===== src/rtl/ov_cfg_sequencer_if.sv =====
// Bus bundle between the camera init-table sequencer and its environment
// (register ROM, SCCB/I2C write engine, power-up control), plus FSM debug state.
interface ov_cfg_sequencer_if #(
  parameter int ADDR_W = 9
);
  // Engine handshake: iic_start is held high for exactly one full clock_en tick
  // with iic_data stable; the engine then raises iic_done (level). iic_done is
  // only honoured while waiting for completion and while iic_start is low.
  logic              start;
  logic [ADDR_W-1:0] tbl_addr;
  logic [23:0]       tbl_data;
  logic              iic_clk_en;
  logic [23:0]       iic_data;
  logic              iic_enable;
  logic              iic_start;
  logic              iic_done;
  logic              busy;
  logic              cfg_done;
  logic              cfg_err;
  logic [3:0]        dbg_state;

  modport master (
    input  start, tbl_data, iic_done,
    output tbl_addr, iic_clk_en, iic_data, iic_enable, iic_start,
           busy, cfg_done, cfg_err, dbg_state
  );

  modport slave (
    output start, tbl_data, iic_done,
    input  tbl_addr, iic_clk_en, iic_data, iic_enable, iic_start,
           busy, cfg_done, cfg_err, dbg_state
  );
endinterface


===== src/rtl/ov_cfg_sequencer.sv =====
// Camera register-init sequencer: walks a sync-ROM table and feeds one 24-bit entry per
// SCCB/I2C write transfer. Optional WAIT timeout/ERROR state under OV_CFG_TIMEOUT_EN.
module ov_cfg_sequencer #(
  parameter int CLK_DIV     = 250,
  parameter int ADDR_W      = 9,
  parameter int PWRUP_TICKS = 20000,
  parameter int GAP_TICKS   = 8,
  parameter int DLY_UNIT    = 100
) (
  input  logic                clock_in,
  input  logic                reset_in,
  ov_cfg_sequencer_if.master  bus
);

  function automatic int max2(input int a, input int b);
    return (a > b) ? a : b;
  endfunction

  localparam int TMO_TICKS = 256;
  localparam int CNT_MAX   = max2(max2(PWRUP_TICKS, 255 * DLY_UNIT), max2(GAP_TICKS, TMO_TICKS));
  localparam int CNT_W     = $clog2(CNT_MAX + 1);
  localparam int DIV_W     = $clog2(CLK_DIV);

  typedef enum logic [3:0] {
    S_IDLE, S_PWRUP, S_FETCH, S_DECODE, S_START,
    S_PULSE, S_WAIT, S_GAP, S_DELAY, S_DONE, S_ERROR
  } state_t;

  state_t            state, state_n;
  logic [DIV_W-1:0]  div_cnt;
  logic              tick;
  logic [CNT_W-1:0]  cnt;
  logic [CNT_W-1:0]  cnt_val;
  logic              cnt_ld;
  logic              expire;
  logic [ADDR_W-1:0] ptr;
  logic              ptr_clr;
  logic              ptr_inc;
  logic [23:0]       data_q;
  logic              data_ld;
  logic [15:0]       entry_addr;
  logic              seq_active;

  // Free-running tick divider, independent of the sequencer state.
  always_ff @(posedge clock_in or posedge reset_in) begin
    if (reset_in) begin
      div_cnt <= '0;
    end else if (div_cnt == DIV_W'(CLK_DIV - 1)) begin
      div_cnt <= '0;
    end else begin
      div_cnt <= div_cnt + 1'b1;
    end
  end

  assign tick = (div_cnt == DIV_W'(CLK_DIV - 1));

  // A wait loaded with N finishes on its N-th tick; a zero load finishes at once.
  assign expire     = (cnt == '0) || (tick && (cnt == CNT_W'(1)));
  assign entry_addr = bus.tbl_data[23:8];

  always_ff @(posedge clock_in or posedge reset_in) begin
    if (reset_in) begin
      state <= S_IDLE;
    end else begin
      state <= state_n;
    end
  end

  always_comb begin
    state_n = state;
    cnt_ld  = 1'b0;
    cnt_val = '0;
    ptr_clr = 1'b0;
    ptr_inc = 1'b0;
    data_ld = 1'b0;
    case (state)
      S_IDLE, S_DONE, S_ERROR: begin
        if (bus.start) begin
          state_n = S_PWRUP;
          cnt_ld  = 1'b1;
          cnt_val = CNT_W'(PWRUP_TICKS);
          ptr_clr = 1'b1;
        end
      end
      S_PWRUP: begin
        if (expire) state_n = S_FETCH;
      end
      S_FETCH: state_n = S_DECODE;
      S_DECODE: begin
        if (entry_addr == 16'hFFFF) begin
          state_n = S_DONE;
        end else if (entry_addr == 16'hFFFE) begin
          state_n = S_DELAY;
          cnt_ld  = 1'b1;
          cnt_val = CNT_W'(bus.tbl_data[7:0]) * CNT_W'(DLY_UNIT);
        end else begin
          state_n = S_START;
          data_ld = 1'b1;
        end
      end
      S_START: begin
        if (tick) state_n = S_PULSE;
      end
      S_PULSE: begin
        if (tick) begin
          state_n = S_WAIT;
`ifdef OV_CFG_TIMEOUT_EN
          cnt_ld  = 1'b1;
          cnt_val = CNT_W'(TMO_TICKS);
`endif
        end
      end
      S_WAIT: begin
        if (bus.iic_done) begin
          state_n = S_GAP;
          cnt_ld  = 1'b1;
          cnt_val = CNT_W'(GAP_TICKS);
        end
`ifdef OV_CFG_TIMEOUT_EN
        else if (expire) begin
          state_n = S_ERROR;
        end
`endif
      end
      S_GAP, S_DELAY: begin
        // The last table slot has no successor: finish rather than wrap to entry 0.
        if (expire) begin
          if (ptr == '1) begin
            state_n = S_DONE;
          end else begin
            state_n = S_FETCH;
            ptr_inc = 1'b1;
          end
        end
      end
      default: state_n = S_IDLE;
    endcase
  end

  always_ff @(posedge clock_in or posedge reset_in) begin
    if (reset_in) begin
      cnt    <= '0;
      ptr    <= '0;
      data_q <= '0;
    end else begin
      if (cnt_ld) begin
        cnt <= cnt_val;
      end else if (tick && (cnt != '0)) begin
        cnt <= cnt - 1'b1;
      end
      if (ptr_clr) begin
        ptr <= '0;
      end else if (ptr_inc) begin
        ptr <= ptr + 1'b1;
      end
      if (data_ld) begin
        data_q <= bus.tbl_data;
      end
    end
  end

  // Outputs decode straight from the async-reset state so reset releases the bus at once.
  assign seq_active     = !((state == S_IDLE) || (state == S_DONE) || (state == S_ERROR));
  assign bus.tbl_addr   = ptr;
  assign bus.iic_clk_en = tick;
  assign bus.iic_data   = data_q;
  assign bus.iic_start  = (state == S_PULSE);
  assign bus.iic_enable = seq_active;
  assign bus.busy       = seq_active;
  assign bus.cfg_done   = (state == S_DONE);
  assign bus.dbg_state  = state;
`ifdef OV_CFG_TIMEOUT_EN
  assign bus.cfg_err    = (state == S_ERROR);
`else
  assign bus.cfg_err    = 1'b0;
`endif

endmodule


===== src/flat_wrapper.sv =====
// flat-port wrapper written by rule: the top's interface ports become plain ports
module ov_cfg_sequencer_flat 
#(
  parameter int CLK_DIV     = 250,
  parameter int ADDR_W      = 9,
  parameter int PWRUP_TICKS = 20000,
  parameter int GAP_TICKS   = 8,
  parameter int DLY_UNIT    = 100
)
  (clock_in, reset_in, bus_start, bus_tbl_data, bus_iic_done, bus_tbl_addr, bus_iic_clk_en, bus_iic_data, bus_iic_enable, bus_iic_start, bus_busy, bus_cfg_done, bus_cfg_err, bus_dbg_state);
  ov_cfg_sequencer_if #(.ADDR_W(ADDR_W)) bus_i ();
  input  logic clock_in;
  input  logic reset_in;
  input wire logic [$bits(bus_i.start)-1:0] bus_start;
  input wire logic [$bits(bus_i.tbl_data)-1:0] bus_tbl_data;
  input wire logic [$bits(bus_i.iic_done)-1:0] bus_iic_done;
  output wire logic [$bits(bus_i.tbl_addr)-1:0] bus_tbl_addr;
  output wire logic [$bits(bus_i.iic_clk_en)-1:0] bus_iic_clk_en;
  output wire logic [$bits(bus_i.iic_data)-1:0] bus_iic_data;
  output wire logic [$bits(bus_i.iic_enable)-1:0] bus_iic_enable;
  output wire logic [$bits(bus_i.iic_start)-1:0] bus_iic_start;
  output wire logic [$bits(bus_i.busy)-1:0] bus_busy;
  output wire logic [$bits(bus_i.cfg_done)-1:0] bus_cfg_done;
  output wire logic [$bits(bus_i.cfg_err)-1:0] bus_cfg_err;
  output wire logic [$bits(bus_i.dbg_state)-1:0] bus_dbg_state;
  assign bus_i.start = bus_start;
  assign bus_i.tbl_data = bus_tbl_data;
  assign bus_i.iic_done = bus_iic_done;
  assign bus_tbl_addr = bus_i.tbl_addr;
  assign bus_iic_clk_en = bus_i.iic_clk_en;
  assign bus_iic_data = bus_i.iic_data;
  assign bus_iic_enable = bus_i.iic_enable;
  assign bus_iic_start = bus_i.iic_start;
  assign bus_busy = bus_i.busy;
  assign bus_cfg_done = bus_i.cfg_done;
  assign bus_cfg_err = bus_i.cfg_err;
  assign bus_dbg_state = bus_i.dbg_state;
  ov_cfg_sequencer #(.CLK_DIV(CLK_DIV), .ADDR_W(ADDR_W), .PWRUP_TICKS(PWRUP_TICKS), .GAP_TICKS(GAP_TICKS), .DLY_UNIT(DLY_UNIT)) u_core (.clock_in(clock_in), .reset_in(reset_in), .bus(bus_i));
endmodule

===== config.mk =====
export PLATFORM = asap7
export DESIGN_NAME = ov_cfg_sequencer_flat
export DESIGN_NICKNAME = d
export VERILOG_FILES = /design/src/rtl/ov_cfg_sequencer_if.sv /design/src/rtl/ov_cfg_sequencer.sv /design/src/flat_wrapper.sv
export SDC_FILE = /design/constraint.sdc
export NUM_CORES = 1
export LEC_CHECK = 0
export BUFFER_PORTS_ARGS = -buffer_cell BUFx2_ASAP7_75t_R
export CAP_MARGIN = 20
export CORE_MARGIN = 0.5
export CORE_UTILIZATION = 55
export CORNER = BC
export CTS_BUF_LIST = BUFx4_ASAP7_75t_R BUFx8_ASAP7_75t_R
export CTS_CLUSTER_DIAMETER = 50
export DETAILED_ROUTE_END_ITERATION = 7
export PLACE_DENSITY = 0.79
export RECOVER_POWER = 25
export SLEW_MARGIN = 15
export SYNTH_ARGS = -nofsm -noshare
export SYNTH_HDL_FRONTEND = slang
export SYNTH_SLANG_ARGS = --single-unit

===== constraint.sdc =====
# times in ps, capacitances in fF
create_clock -name clock_in -period 490 [get_ports clock_in]
set_input_delay 24.5 -clock clock_in [delete_from_list [all_inputs] [get_ports clock_in]]
set_output_delay 24.5 -clock clock_in [all_outputs]
set_load 0.5 [all_outputs]

==> impl_metrics.toml, run 1 <==
[clocking]
cts_setup_buffers = 0
clk_latency_ps = 46
clockRootBuffer = "BUFx4"
clockBufferDepth = 2
cts_made_buffers = 9
h-tree-depth = 3
cts.sinks = 60
cts_tree = "built"
clkTransAtPathRegs_ps = 16

[setup_path]
crit_type = "reg -> reg"
cp-startpoint = "u_core.bus.dbg_state[1]"
rr_startpoint = "u_core.bus.dbg_state[1]"
crit_end = "u_core.bus.iic_data[9]"
cp-end-kind = "flip-flop"
cp-start-kind = "flip-flop"
r2r_setup_slack_ps = 184
reg2reg_depth = 6
r2r-end = "u_core.bus.iic_data[9]"
arrival_ps = 338
cp.required_ps = 522
crit_fanout = 26

[timing]
skew_ps = 3.137
fin_crit_sh = 0.6238
max-slew-margin-rel = 0.3409
setup_viol = 0
finalWorstSetupSlack_ps = 184.3
period_needed_ps = 305.7
finalHoldViolations = 0
fmax_ghz = 3.272
rsz0062_at_grt = "false"
worst_pin_slew_ps = 210.9
finalMaxSlewViolations = 0
tns_ps = 0

[detailed_routing]
wl_m3_um = 607
drtIter0Drc = 114
wl_m2_um = 397
wl_um = 1133
vias = 4504
drtPass1Iterations = 4
wl_per_cell_um = 1.711
wl_m4_um = 89
detail-route-antenna-nets = 0
drc = 0
vias_per_cell = 6.804

[synth]
syn_avg_cell_area_um2 = 0.1337
synth_ff_type = "DFFASRHQNx1"
syn_inst = 449
synth_xor_xnor_area_share = 0.07580
synth-seq-cells = 60
synthArstFlopShare = 1.000
yosysWarnings = 1
yosys.area.top_type_share = 0.3790
synthAdderAreaFrac = 0.004373
synth_comb_area_leader = "simple AND/OR/NAND/NOR gates"
synth_area_um2 = 60.01
synth_seq_area_share = 0.3790
ys_types = 46
synth_compound_area_frac = 0.2123
yosys.area_share.simple = 0.2464
yosys.area.top_type = "DFFASRHQNx1"
synthTopCellsByArea = "DFFASRHQNx1 38%, NAND2x1 6.6%, OA21x2 5.8%, XNOR2x2 5.3%, AO21x1 4.2%"

[power]
power.density_nw_per_um2 = 12600
leakagePower_uw = 0.03824
peakVddDrop_mv = 7.186

[grt]
grt_pass1_wl_um = 1894
overflow = 0
grt_max_degree = 61
grt_pass1_vias = 4335
grtUsageTotal = 0.1081

[finish]
drive_above_1_share = 0.3720
diodes = 0
final_area_um2 = 70.54
area_growth_pct = 17.54
nNetsFinal = 609

[die]
core_area_um2 = 106.4
start_util = 0.5641
die-height_um = 11.45
die_w_um = 11.45
io_pins = 71
die_area_um2 = 131.0
placementRows = 38

[place]
placed_area_um2 = 67.80
dp_slack_ps = 190.9
dpl.hpwl_um = 831.2
portBuffers = 69
globalplace.congestion = 0.5634

[run_status]
outcome = "completed"

[min_path]
hold_class = "in -> reg"

[run]
maxCapViolations = 0
## how the worst min path moves through the flow
stage / start / to / cells past startpoint
after detailed placement: bus_tbl_data[22] / u_core.bus.iic_data[22] / 2
final: bus_tbl_data[6] / u_core.bus.iic_data[6] / 2
after CTS: bus_tbl_data[5] / u_core.bus.iic_data[5] / 2
after global placement: bus_tbl_data[22] / u_core.bus.iic_data[22] / 2
after floorplan: bus_tbl_data[10] / u_core.bus.iic_data[10] / 1
after global routing: bus_tbl_data[6] / u_core.bus.iic_data[6] / 2
## sequential cells by signal, summed over array words and instances, names as in the netlist
name / cells
u_core.bus.iic_data: 24
u_core.cnt: 15
u_core.bus.tbl_addr: 9
u_core.div_cnt: 8
u_core.bus.dbg_state: 4
## synth_stat cells (2+ instances only)
cell type / instances
AND2x2: 21
AND2x4: 2
AND3x1: 27
AND4x1: 15
AO21x1: 29
AO221x1: 3
AO22x1: 2
AO32x1: 7
AOI211x1: 4
AOI21x1: 12
AOI22x1: 2
BUFx2: 18
BUFx3: 4
BUFx6f: 3
DFFASRHQNx1: 60
INVx1: 54
INVx2: 3
MAJx2: 2
NAND2x1: 45
NAND2x2: 2
NOR2x1: 5
NOR2x2: 2
OA211x2: 9
OA21x2: 34
OAI21x1: 7
OAI22x1: 2
OR2x2: 7
OR3x1: 22
OR4x1: 4
OR5x1: 2
XNOR2x1: 3
XNOR2x2: 20
XOR2x2: 4
## cells in the final DEF (no fill, tap or decap), types with 21 or more instances in the layout
cell          n
BUFx2        87
DFFASRHQNx1  60
TIEHIx1      60
INVx1        54
NAND2x1      45
OA21x2       34
AO21x1       29
AND3x1       27
OR3x1        22
AND2x2       21
## area by class of cell
cell class                 count  area, um2
tap                           76      2.216
clock buffer                  11      1.196
multi-input combinational    303      32.34
fill                         575      35.84
inverter                      58      2.624
clock inverter                 5     0.3208
tie                           61      2.668
timing repair buffer          88      6.430
sequential                    60      22.74
## kinds of logic after synthesis
| family | count (synthesis) |
|---|---|
| and+or+nand+nor | 158 |
| AOI/OAI and AO/OA | 115 |
| buffers and inverters | 84 |
| DFF | 60 |
| xor gates and xnor gates | 28 |
| adders and majority gates | 2 |
| other | 2 |
## per-layer routing
metal / share of wire / global-route usage / vias to the layer above
M1: - / - / 1723
M2: 0.35 / 0.2358 / 2463
M3: 0.54 / 0.2304 / 256
M4: 0.079 / 0.02679 / 62
M5: 0.034 / 0.03454 / 0
M6: 0 / 0 / 0
M7: 0 / 0 / -
## what timing repair did
action	CTS	global route
hold endpoints to repair	16	1
hold buffers	16	1
resized for setup	0	0
## power breakdown
part | internal, uW | leakage (uW) | switching, uW
clock network | 61.5 | 0.00111 | 68.3
registers | 249 | 0.00689 | 70.9
logic | 237 | 0.0302 | 202
## critical path, stage by stage, from the launching register on
cell and delay [ps]:
DFFASRHQNx1 71, NOR2x1 29, INVx1 14, OR4x1 84
BUFx3 52, NAND2x1 15, OA21x2 17
## stage by stage
| stage | total power, uW | hold WS (ps) | util | std cells |
|---|---|---|---|---|
| floorplan | 680.2 | 29.38 | - | 508 |
| global placement | 750.5 | 41.86 | 0.6373 | 629 |
| detailed placement | 758.4 | 42.00 | 0.6373 | 629 |
| CTS | 889.4 | 0.5488 | 0.6626 | 661 |
| global route | 920.1 | 0.5317 | 0.6631 | 662 |
| finish | 888.9 | 2.802 | 0.6631 | 662 |
(Power assumes the default switching activity.)
==> inputs of run 2 (changes only) <==
==> constraint.sdc (replaced) <==
# times in ps, capacitances in fF
create_clock -name clock_in -period 318 [get_ports clock_in]
set_input_delay 15.9 -clock clock_in [delete_from_list [all_inputs] [get_ports clock_in]]
set_output_delay 15.9 -clock clock_in [all_outputs]
set_load 0.5 [all_outputs]
==> run 2 against run 1 <==
Flip-flop and latch count is the same. Maximum frequency grew 10%. Count of clock-buffer cells in the layout is the same. Via count grew 3.6%. Sequential share of layout area shrank 0.86 points. Combinational power grew 58%. Largest cell class unchanged. Critical path type unchanged.
==> impl_metrics.toml, run 2 (synthesis gave the netlist of run 1 again) <==
[run_status]
outcome = "completed"

[clocking]
clockRootBuffer = "BUFx4"
clockBufferDepth = 2
cts_tree = "built"
post_cts_resized = 0
clk_latency_ps = 46
cts.sinks = 60
hold_buffers = 39
h-tree-depth = 3
cts_made_buffers = 9
clkTransAtPathRegs_ps = 15
cts_setup_buffers = 0

[setup_path]
crit_fanout = 9
cp-start-kind = "flip-flop"
crit_chain = "OR4x1 > OR3x1 > INVx4 > OA211x2 > NAND2x2 > OR3x1 > OR3x1 > NAND2x1 > OA211x2"
cp.required_ps = 349
cp_top_family = "simple AND/OR/NAND/NOR gates"
cp-end-kind = "flip-flop"
crit_type = "reg -> reg"
arrival_ps = 308
reg2reg_depth = 9
r2r-end = "u_core.bus.tbl_addr[6]"
worst_path_max_delay_cell = "DFFASRHQNx1"
cpMostUsedCell = "OR3x1"
critical_path_buf_inv_count = 1
r2r_setup_slack_ps = 41
rr_startpoint = "u_core.div_cnt[5]"
critPathMaxStageDelay_ps = 51

[timing]
skew_ps = 2.604
max-slew-margin-rel = 0.3759
fin_crit_sh = 0.8701
rsz0062_at_grt = "false"
finalHoldViolations = 0
worst_pin_slew_ps = 199.7
finalMaxSlewViolations = 0
tns_ps = 0
setup_viol = 0
fmax_ghz = 3.614
finalWorstSetupSlack_ps = 41.30
period_needed_ps = 276.7

[detailed_routing]
vias_per_cell = 6.789
vias = 4664
drtIter0Drc = 139
drc = 0
wl_um = 1167
wl_per_cell_um = 1.699
detail-route-antenna-nets = 0
drtPass1Iterations = 4

[grt]
overflow = 0
grtUsageTotal = 0.1112
grt_pass1_vias = 4357
grt_max_degree = 61
grt_pass1_wl_um = 1943

[place]
dpl.hpwl_um = 852.4
portBuffers = 69
placedCellCount = 633
globalplace.congestion = 0.5975
dp_slack_ps = 47.69

[run]
maxCapViolations = 0

[power]
peakVddDrop_mv = 8.601
leakagePower_uw = 0.03974
power.density_nw_per_um2 = 18940

[die]
die_w_um = 11.45
core_area_um2 = 106.4
die_area_um2 = 131.0
die-height_um = 11.45
start_util = 0.5641
placementRows = 38
io_pins = 71

[finish]
largest_reg_flops = 24
final_common_cell = "BUFx2"
drive_above_1_share = 0.3977
area_growth_pct = 20.77
nFillCells = 549
final_cell_mix = "110 x BUFx2, 60 x DFFASRHQNx1, 60 x TIEHIx1"
fin_cells = 687
nNetsFinal = 636
diodes = 0

[min_path]
hold_end = "u_core.bus.iic_data[5]"
hold_class = "in -> reg"
min_delay_path_depth = 3
worstHoldStart = "bus_tbl_data[5]"
## run 2: cell count changes in the layout (fill, tap and decap cells not counted)
cell / previous run / this run
BUFx2: 87 / 110
BUFx3: 1 / 4
INVx3: 2 / 0
BUFx6f: 0 / 1
## run 2: worst max path at each step
stage                            startpoint                      to  slack (ps)  cells after the start
finish                    u_core.div_cnt[5]  u_core.bus.tbl_addr[6]          41                      9
global route        u_core.bus.dbg_state[1]           u_core.cnt[9]          36                      8
CTS                       u_core.div_cnt[5]  u_core.bus.tbl_addr[6]          45                      9
detailed placement        u_core.div_cnt[5]  u_core.bus.tbl_addr[6]          48                      9
global placement    u_core.bus.dbg_state[1]           u_core.cnt[9]          52                      8
floorplan                     u_core.cnt[1]          u_core.cnt[11]          66                      9
## run 2: worst reg2reg max path, stage delays in order (launching register included)
cell and delay (ps):
DFFASRHQNx1 51, OR4x1 30, OR3x1 44, INVx4 11, OA211x2 26, NAND2x2 12, OR3x1 32, OR3x1 27
NAND2x1 9, OA211x2 20
## run 2: area by class of cell
class	instances	area, um2	share of cell area
Timing Repair Buffer	115	8.515	0.1175
Tap cell	76	2.216	0.03058
Inverter	58	2.624	0.03621
Sequential cell	60	22.74	0.3138
Multi-Input combinational cell	303	32.34	0.4462
Clock inverter	3	0.1750	0.002414
Tie cell	61	2.668	0.03681
Clock buffer	11	1.196	0.01650
## run 2: power breakdown
group	leakage (uW)	internal (uW)	switching [uW]
registers	0.00689	383	106
logic	0.0318	374	319
clock network	0.00101	91.6	98.6
## run 2: routing by layer
layer  vias up  global-route usage  wire length (um)
M1        1779                   -                 -
M6           0                   0                 0
M3         264              0.2311               613
M2        2563              0.2494               419
M4          58             0.03191                99
M7           -                   0                 0
M5           0             0.03205                34
## run 2: through the flow
| step | hold slack (ps) | util | cell area, um2 | total power [uW] |
|---|---|---|---|---|
| 4_1_cts | 0.05485 | 0.6808 | 72.42 | 1371 |
| 3_5_place_dp | 33.39 | 0.6412 | 68.21 | 1173 |
| 3_3_place_gp | 33.27 | 0.6412 | 68.21 | 1166 |
| 6_report | 4.521 | 0.6813 | 72.48 | 1372 |
| 5_1_grt | 3.169 | 0.6813 | 72.48 | 1420 |
| 2_1_floorplan | 20.78 | - | 62.59 | 1048 |
